===== config.mk =====
export PLATFORM = asap7
export DESIGN_NAME = character_motion_ctrl
export DESIGN_NICKNAME = d
export VERILOG_FILES = /design/src/rtl/motion_pkg.sv /design/src/rtl/character_motion_ctrl_frame_tick_gen.sv /design/src/rtl/character_motion_ctrl.sv
export SDC_FILE = /design/constraint.sdc
export NUM_CORES = 1
export LEC_CHECK = 0
export ABC_AREA = 1
export BUFFER_PORTS_ARGS = -buffer_cell BUFx2_ASAP7_75t_R
export CAP_MARGIN = 25
export CORE_MARGIN = 1
export CORE_UTILIZATION = 35
export CORNER = BC
export CTS_CLUSTER_SIZE = 25
export DETAILED_ROUTE_END_ITERATION = 6
export SYNTH_ARGS = -nofsm -noshare
export SYNTH_HDL_FRONTEND = slang
export SYNTH_SLANG_ARGS = --single-unit

===== constraint.sdc =====
# times in ps, capacitances in fF
create_clock -name vga_clk -period 387 [get_ports vga_clk]
set_clock_uncertainty 10 [all_clocks]
set_input_delay 77.4 -clock vga_clk [delete_from_list [all_inputs] [get_ports vga_clk]]
set_output_delay 77.4 -clock vga_clk [all_outputs]
set_load 2 [all_outputs]

===== src/rtl/motion_pkg.sv =====
// Shared types and screen constants for per-character motion blocks.
package motion_pkg;

  typedef enum logic [1:0] {
    MS_GROUND = 2'd0,
    MS_RISE   = 2'd1,
    MS_FALL   = 2'd2
  } motion_state_t;

  localparam int unsigned SCREEN_W = 640;
  localparam int unsigned SCREEN_H = 480;
  localparam int unsigned POS_W    = 10;

endpackage


===== src/rtl/character_motion_ctrl_frame_tick_gen.sv =====
// Per-frame update strobe: one-cycle registered pulse after the scan
// reaches the first pixel of the chosen line.
module frame_tick_gen
  import motion_pkg::*;
#(
  parameter int unsigned UPDATE_LINE = SCREEN_H
) (
  input  logic             clk,
  input  logic             reset_n,
  input  logic [POS_W-1:0] draw_x,
  input  logic [POS_W-1:0] draw_y,
  output logic             frame_tick
);

  logic frame_tick_d, frame_tick_q;

  // Detect the update scan position.
  always_comb begin
    frame_tick_d = (draw_x == '0) && (draw_y == POS_W'(UPDATE_LINE));
  end

  // Register the strobe so it is glitch-free and one cycle wide.
  always_ff @(posedge clk) begin
    if (!reset_n) frame_tick_q <= 1'b0;
    else          frame_tick_q <= frame_tick_d;
  end

  assign frame_tick = frame_tick_q;

endmodule


===== src/rtl/character_motion_ctrl.sv =====
// Per-character motion engine: buttons + collision flags -> sprite centre,
// updated once per frame during vblank.
module character_motion_ctrl
  import motion_pkg::*;
#(
  parameter int START_X     = 100,
  parameter int START_Y     = 427,
  parameter int HALF_W      = 10,
  parameter int HALF_H      = 13,
  parameter int X_MIN       = 0,
  parameter int X_MAX       = SCREEN_W - 1,
  parameter int FLOOR_Y     = 440,
  parameter int WALK_STEP   = 2,
  parameter int JUMP_V0     = 8,
  parameter int GRAVITY     = 1,
  parameter int VMAX        = 8,
  parameter int UPDATE_LINE = SCREEN_H
) (
  input  logic               vga_clk,
  input  logic               reset_n,
  input  logic [9:0]         DrawX,
  input  logic [9:0]         DrawY,
  input  logic               move_left,
  input  logic               move_right,
  input  logic               jump,
  input  logic               solid_below,
  input  logic               solid_above,
  output logic [9:0]         pos_x,
  output logic [9:0]         pos_y,
  output logic signed [5:0]  vel_y,
  output motion_state_t      state,
  output logic               facing_left,
  output logic               frame_tick
);

  localparam logic signed [10:0] X_LO_S   = 11'(X_MIN + HALF_W);
  localparam logic signed [10:0] X_HI_S   = 11'(X_MAX - HALF_W);
  localparam logic signed [10:0] HALF_H_S = 11'(HALF_H);
  localparam logic signed [10:0] FLOOR_S  = 11'(FLOOR_Y);
  localparam logic signed [10:0] REST_Y_S = 11'(FLOOR_Y - HALF_H);
  localparam logic signed [10:0] STEP_S   = 11'(WALK_STEP);
  localparam logic signed [10:0] JV0_S    = 11'(JUMP_V0);
  localparam logic signed [10:0] GRAV_S   = 11'(GRAVITY);
  localparam logic signed [10:0] VMAX_S   = 11'(VMAX);

  logic [9:0]         pos_x_d, pos_x_q;
  logic [9:0]         pos_y_d, pos_y_q;
  logic signed [5:0]  vel_y_d, vel_y_q;
  motion_state_t      state_d, state_q;
  logic               facing_left_d, facing_left_q;
  logic               jump_prev_d, jump_prev_q;

  logic signed [10:0] x_s, y_s, vel_s, vel_next, y_next, vel_fall, y_fall, x_new;
  logic               jump_edge;

  frame_tick_gen #(
    .UPDATE_LINE (UPDATE_LINE)
  ) u_tick (
    .clk        (vga_clk),
    .reset_n    (reset_n),
    .draw_x     (DrawX),
    .draw_y     (DrawY),
    .frame_tick (frame_tick)
  );

  // Next-state: horizontal walk/clamp and vertical jump/fall FSM, applied on the tick only.
  always_comb begin
    pos_x_d       = pos_x_q;
    pos_y_d       = pos_y_q;
    vel_y_d       = vel_y_q;
    state_d       = state_q;
    facing_left_d = facing_left_q;
    jump_prev_d   = jump_prev_q;

    x_s       = signed'({1'b0, pos_x_q});
    y_s       = signed'({1'b0, pos_y_q});
    vel_s     = {{5{vel_y_q[5]}}, vel_y_q};
    vel_next  = vel_s + GRAV_S;
    y_next    = y_s + vel_next;
    vel_fall  = (vel_next > VMAX_S) ? VMAX_S : vel_next;
    y_fall    = y_s + vel_fall;
    jump_edge = jump & ~jump_prev_q;

    x_new = x_s;
    if (move_left && !move_right)      x_new = x_s - STEP_S;
    else if (move_right && !move_left) x_new = x_s + STEP_S;
    if (x_new < X_LO_S)      x_new = X_LO_S;
    else if (x_new > X_HI_S) x_new = X_HI_S;

    if (frame_tick) begin
      pos_x_d     = x_new[9:0];
      jump_prev_d = jump;
      if (move_left && !move_right)      facing_left_d = 1'b1;
      else if (move_right && !move_left) facing_left_d = 1'b0;

      case (state_q)
        MS_GROUND: begin
          if (jump_edge) begin
            vel_y_d = 6'(-JV0_S);
            pos_y_d = 10'(y_s - JV0_S);
            state_d = MS_RISE;
          end else if (!solid_below && (y_s + HALF_H_S < FLOOR_S)) begin
            vel_y_d = '0;
            state_d = MS_FALL;
          end
        end
        MS_RISE: begin
          if (solid_above) begin
            vel_y_d = '0;
            state_d = MS_FALL;
          end else if (y_next < HALF_H_S) begin
            pos_y_d = 10'(HALF_H_S);
            vel_y_d = '0;
            state_d = MS_FALL;
          end else begin
            pos_y_d = 10'(y_next);
            vel_y_d = 6'(vel_next);
            if (!vel_next[10]) state_d = MS_FALL;
          end
        end
        MS_FALL: begin
          // Floor snap takes priority over a platform hit on the same tick.
          if (y_fall + HALF_H_S >= FLOOR_S) begin
            pos_y_d = 10'(REST_Y_S);
            vel_y_d = '0;
            state_d = MS_GROUND;
          end else if (solid_below) begin
            vel_y_d = '0;
            state_d = MS_GROUND;
          end else begin
            pos_y_d = 10'(y_fall);
            vel_y_d = 6'(vel_fall);
          end
        end
        default: begin
          vel_y_d = '0;
          state_d = MS_FALL;
        end
      endcase
    end
  end

  // State and position registers with synchronous reset.
  always_ff @(posedge vga_clk) begin
    if (!reset_n) begin
      pos_x_q       <= 10'(START_X);
      pos_y_q       <= 10'(START_Y);
      vel_y_q       <= '0;
      state_q       <= MS_GROUND;
      facing_left_q <= 1'b0;
      jump_prev_q   <= 1'b0;
    end else begin
      pos_x_q       <= pos_x_d;
      pos_y_q       <= pos_y_d;
      vel_y_q       <= vel_y_d;
      state_q       <= state_d;
      facing_left_q <= facing_left_d;
      jump_prev_q   <= jump_prev_d;
    end
  end

  assign pos_x       = pos_x_q;
  assign pos_y       = pos_y_q;
  assign vel_y       = vel_y_q;
  assign state       = state_q;
  assign facing_left = facing_left_q;

endmodule


# Word level (Yosys, flattened, before mapping)

Index checks and enable logic that the tools add are counted.

Flip-flop bits (word level): 31
Bits of input ports: 27
Output and inout bits: 30

Add/subtract/negate cells: 8
$lt $le $gt $ge: 6
Eq/ne operators: 9
Multiplexer cells: 28
Bitwise logic cells: 2
Reduce and logical (&&, ||, !) cells: 15

Operators by type and width:

| kind                                                                            | number |
|---|---|
| 10-bit 2-to-1 mux                                                               | 7 |
| 6-bit 2-to-1 mux                                                                | 6 |
| 11-bit 2-to-1 mux                                                               | 3 |
| 10-bit case mux with 3 select lines                                             | 1 |
| 11-bit by 5-bit less-than comparator with 1-bit output (second input constant)  | 2 |
| 6-bit case mux with 3 select lines                                              | 1 |
| 2-bit 2-to-1 mux                                                                | 7 |
| 10-bit by 2-bit adder with 11-bit output (second input constant)                | 1 |
| 10-bit by 4-bit adder with 11-bit output (second input constant)                | 1 |
| 11-bit adder                                                                    | 1 |
| 11-bit by 5-bit adder with 11-bit output (second input constant)                | 1 |
| 11-bit by 7-bit adder with 11-bit output                                        | 1 |
| 11-bit by 10-bit >= comparator with 1-bit output (second input constant)        | 1 |
| 11-bit > comparator (second input constant)                                     | 1 |
| 11-bit by 10-bit less-than comparator with 1-bit output (second input constant) | 1 |
| 10-bit by 2-bit subtractor with 11-bit output (second input constant)           | 1 |
| 10-bit by 9-bit == test with 1-bit output (second input constant)               | 1 |
| 10-bit zero test                                                                | 1 |
| 10-bit by 4-bit subtractor with 10-bit output (second input constant)           | 1 |
| 3-bit != test (second input constant)                                           | 3 |
| 6-bit by 2-bit adder with 7-bit output (second input constant)                  | 1 |
| 7-bit by 5-bit > comparator with 1-bit output (second input constant)           | 1 |
| 2-bit case mux with 3 select lines                                              | 1 |
| 5-bit AND reduction                                                             | 1 |
| 14 further kinds                                                                | 22 |

# Longest topological paths before layout

Word-level depth: 8
Mapped depth: 24
Gate-level depth less buffers: 23

# Modules after synthesis

From an unflattened synthesis, not the netlist that was laid out.

Cells, all modules: 512
Area, all modules: 55.987 um2

By module, submodules not included:

| module                | instances | cells an instance | area an instance (um2) | sequential area each (um2) |
|---|---|---|---|---|
| character_motion_ctrl | 1         | 492               | 53.800                 | 8.748 |
| frame_tick_gen        | 1         | 20                | 2.187                  | 0.292 |

# Worst setup path before layout

No wires, ideal clock.

Kind: flip-flop to flip-flop
Start: reg vel_y_q[1] (netlist: vel_y[1])
End: reg state_q[0] (netlist: state[0])
Setup time: 15.4 ps
Arrival: 394.7 ps
Data required time: 361.6 ps
Slack: -33.1 ps
Stages on the path, launching flop included: 19
Buffers on the path: 0
Path through: DFFHQNx1 -> XNOR2x2 -> FAx1 -> FAx1 -> FAx1 -> INVx1 -> MAJx2 -> OA21x2 -> INVx1 -> NAND2x1 -> OA21x2 -> XOR2x2 -> NOR2x1 -> OAI21x1 -> NOR2x1 -> AOI21x1 -> NAND2x1 -> AND2x2 -> NOR2x1

Longest elaborated chain between the ends: 8
Elaborated cells on any way between the ends: 15

Ends and longest elaborated chain:

| what                                                                                       | line                         | text |
|---|---|---|
| start: declaration                                                                         | character_motion_ctrl.sv:48  | `logic signed [5:0] vel_y_d, vel_y_q;` |
| start signal: assignment                                                                   | character_motion_ctrl.sv:155 | `vel_y_q <= vel_y_d;` |
| 6-bit by 2-bit adder with 7-bit output *                                                   | character_motion_ctrl.sv:78  | `vel_next = vel_s + GRAV_S;` |
| 7-bit by 5-bit > comparator with 1-bit output                                              | character_motion_ctrl.sv:80  | `vel_fall = (vel_next > VMAX_S) ? VMAX_S : vel_next;` |
| 11-bit 2-to-1 mux                                                                          | character_motion_ctrl.sv:80  |  |
| 11-bit adder                                                                               | character_motion_ctrl.sv:81  | `y_fall = y_s + vel_fall;` |
| 11-bit by 5-bit adder with 11-bit output                                                   | character_motion_ctrl.sv:123 | `if (y_fall + HALF_H_S >= FLOOR_S) begin` |
| 11-bit by 10-bit >= comparator with 1-bit output                                           | character_motion_ctrl.sv:123 |  |
| 3-bit != test (no line) / 2-bit 2-to-1 mux (equally long branches)                         | --                           |  |
| 4-bit AND reduction (no line) / 2-bit case mux with 3 select lines (equally long branches) | --                           |  |
| end signal: assignment                                                                     | character_motion_ctrl.sv:156 | `state_q <= state_d;` |
| end: declaration                                                                           | character_motion_ctrl.sv:49  | `motion_state_t state_d, state_q;` |

Mark *: on every way between the ends. The rest lies on a longest branch, timed or not.
A chain may end at the register's enable or synchronous reset.

# Worst setup path after layout

Start: reg vel_y_q[0] (netlist: vel_y[0])
End: reg state_q[1] (netlist: state[1])

Same word-level chain as after synthesis.

==> summary.txt <==
Floorplanning
  – Row Count: 45
  – IO Pins: 57
  – Die outline height: 14.44 um
  – Die ar.: 208.5 um2
  – Die Span X: 14.44 um
  – Initial Utilization: 36.06%
  – Core ar.: 150.2 um2

STA
  – Endpoints failing setup: 1
  – Pins over their slew limit: 0
  – Final period util: 100.2%
  – Setup WS post-layout: -0.6330 ps
  – Endpoints failing hold: 0
  – RSZ-0062 raised after global routing: yes
  – Min Tclk post-route: 387.6 ps
  – Worst-Margin Slew: 91.21 ps
  – Final Hold Slack: 40.41 ps
  – Slew margin rel.: 71.50%
  – Fmax: 2.580 GHz

CTS
  – CTS tree: built
  – Skew-Pair Late Insertion Delay: 42 ps
  – Worst-path clk slew: 16 ps
  – Clock root cell: BUFx4
  – Clk buf depth: 2
  – CTS buffer count: 5
  – CTS Sinks: 31
  – Cts hold-fix bufs: 0
  – H-tree levels: 2

Global routing
  – Vias in the first global route: 4,300
  – GRT Total Usage: 7.356%
  – Largest net degree at the start of global routing: 18
  – Global-route wire length before repair: 2.003 mm
  – Remaining Overflow, GRT: 0

Critical path
  – WP data required: 411 ps
  – CP most frequent cell: FAx1
  – Slowest-stage cell, CP: DFFHQNx2
  – FF-to-FF path depth: 19
  – CP arrival: 411 ps
  – CP Max Fanout: 5
  – Worst path cell trace: XNOR2x2, FAx1, FAx1, FAx1, INVx1, MAJx2, OA21x2, INVx2, NAND2x2, OA21x2, XOR2x2, NOR2x2, OAI21x1, NOR2x2, AOI21x1, NAND2x1, INVx1, OAI21x1, NOR2x1
  – CP Class: flip-flop to flip-flop
  – Setup crit end kind: flip-flop
  – Crit start category: flip-flop
  – Max stage delay on crit path: 53 ps

Power and ir drop
  – VDD IR max: 0.001817 V
  – Leak: 50.70 nW
  – P per Cell Area: 3653 mW/mm2

Yosys
  – Post-synth cell types: 36
  – Synth area leaders: DFFHQNx1, NOR2x1, XOR2x2
  – Synth Instances: 502
  – Netlist Area Pre-Place: 54.18 um2
  – Syn Nets: 533
  – Syn avg cell area: 0.1079 um2
  – Proportion of synthesized chip area in sequential cells: 16.68%
  – Area leader, netlist: DFFHQNx1
  – Post-synthesis register bit count: 31
  – Yosys top cell area share: 16.68%
  – Synth Warn #: 1

Route
  – Vias post-DR: 4,509
  – WL/cell: 1.795 um
  – DRT Pass-1 Iters: 2
  – Drt drc: 0
  – DR iter-0 viols: 64
  – DRT antenna net count: 0
  – Via density: 6.497
  – Routed wire length: 1.246 mm

Outcome
  – Outcome: complete, but fails checks
  – Failing checks: negative setup slack

Final layout
  – Sequential cell area: 9.069 um2
  – Area Growth Syn to Fin: 21.45%
  – Final net count: 634
  – Cell area after layout: 65.80 um2
  – Multi-input logic area: 40.39 um2
  – Share of cells above drive strength 1: 37.75%
  – ANT cells: 0
  – Fill count: 812

Flow run
  – # Max-Cap Violations: 0

Placed design
  – IO buf count: 56
  – Final RePlAce weighted congestion: 0.5607
  – Post-DP Area: 63.83 um2
  – Post-DP HPWL: 1.068 mm

Hold path
  – Hold-critical path depth: 2
  – Hold Path Class: flip-flop to flip-flop
-- layout by cell type (no fill, tap or decap), types with 3 or more instances in the layout --
| cell | instances |
|---|---|
| INVx1 | 74 |
| BUFx2 | 56 |
| NOR2x1 | 53 |
| BUFx3 | 51 |
| NAND2x1 | 50 |
| OAI21x1 | 39 |
| AO21x1 | 38 |
| AOI21x1 | 35 |
| XOR2x2 | 30 |
| DFFHQNx1 | 29 |
| AND2x2 | 25 |
| OA21x2 | 24 |
| AND3x1 | 24 |
| INVx2 | 9 |
| NOR2x2 | 7 |
| NOR3x1 | 5 |
| BUFx4 | 5 |
| AO221x1 | 4 |
| FAx1 | 4 |
| XNOR2x2 | 3 |
| XOR2x1 | 3 |
| NAND3x1 | 3 |
| OR4x1 | 3 |
| AND4x1 | 3 |
-- worst paths after layout --
| check | start | to | slack (ps) |
|---|---|---|---|
| max | vel_y[0] | state[1] | -0.6 |
| min | pos_x[3] | pos_x[3] | 40 |
| max reg2reg | vel_y[0] | state[1] | -0.6 |
| min reg2reg | pos_x[3] | pos_x[3] | 40 |
-- through the flow --
stage | instances | setup WS [ps] | setup TNS [ps] | util [%] | power, mW
global route | 694 | -13.30 | -125.2 | 43.79 | 0.2459
finish | 694 | -0.6330 | -0.6330 | 43.79 | 0.2404
detailed placement | 677 | -15.44 | -119.5 | 42.48 | 0.1427
global placement | 677 | -11.26 | -68.02 | 42.48 | 0.1425
floorplan | 502 | -3.040 | -5.320 | - | 0.1346
CTS | 691 | -0.2048 | -0.2048 | 43.56 | 0.2418
-- registers in the layout, indices dropped and copies added (netlist names) --
| signal | cells |
|---|---|
| facing_left | 1 |
| jump_prev_q | 1 |
| pos_x | 10 |
| pos_y | 10 |
| state | 2 |
| u_tick.frame_tick | 1 |
| vel_y | 6 |
-- per-layer routing --
metal | track usage, % | wire (um) | vias up | part of all wire (%)
M7 | 0 | 0 | - | 0
M6 | 0 | 0 | 0 | 0
M5 | 1.827 | 49 | 0 | 3.9
M4 | 1.641 | 92 | 55 | 7.4
M3 | 15.65 | 623 | 218 | 50
M2 | 16.33 | 480 | 2420 | 39
M1 | - | - | 1816 | -
-- where the power goes --
part	total (mW)	switching, mW	internal [mW]
Combinational	0.0179	0.00964	0.00825
Sequential	0.120	0.000000118	0.120
Clock	0.102	0.0464	0.0557
-- worst max-delay path: cells and delay by family (launching register included) --
family / cells / cell delay [ps]
compound gates: 5 / 68
xor+xnor: 2 / 61
fa+ha+maj: 4 / 100
buf+inv: 3 / 29
flops: 1 / 53
simple gates: 5 / 54
-- cell usage after synthesis (all sizes together) --
cell    number
AOI211       1
NOR3         5
OR2          1
XOR2        33
OA211        2
OA21        24
XNOR2        3
OA22         1
AO32         2
AND2        25
AND5         2
NOR2        60
AND3        24
MAJ          1
OR3          2
OR5          1
AO21        38
INV         84
FA           4
AO221        4
DFFHQN      31
AOI21       35
BUF         16
NAND3        5
OAI21       39
AND4         3
OR4          3
NAND2       52
AOI22        1
-- final cells by class --
class,count,share of cell area [%]
Timing Repair Buffer,110,13.61
Multi-Input combinational cell,371,61.38
Sequential cell,31,13.78
Clock inverter,1,0.1108
Tap cell,90,3.988
Inverter,84,5.828
Clock buffer,7,1.307
-- logic make-up (layout without fill, tap and decap cells) --
| kind of cell | count (synthesis) | after routing | synth area share (%) |
|---|---|---|---|
| AO/OA/AOI/OAI | 147 | 147 | 29.39 |
| XOR/XNOR | 36 | 36 | 10.74 |
| adder cells (fa/ha/maj) | 5 | 5 | 1.749 |
| buffers and inverters | 100 | 202 | 9.446 |
| flip-flops | 31 | 31 | 16.68 |
| AND/OR/NAND/NOR | 183 | 183 | 32.00 |
-- timing repair --
item,CTS,global route
setup endpoints to repair,13,18
setup buffers,6,3
pin swaps,10,9
gates resized for setup,3,2
No activity file was read; power rests on OpenSTA's default activity.
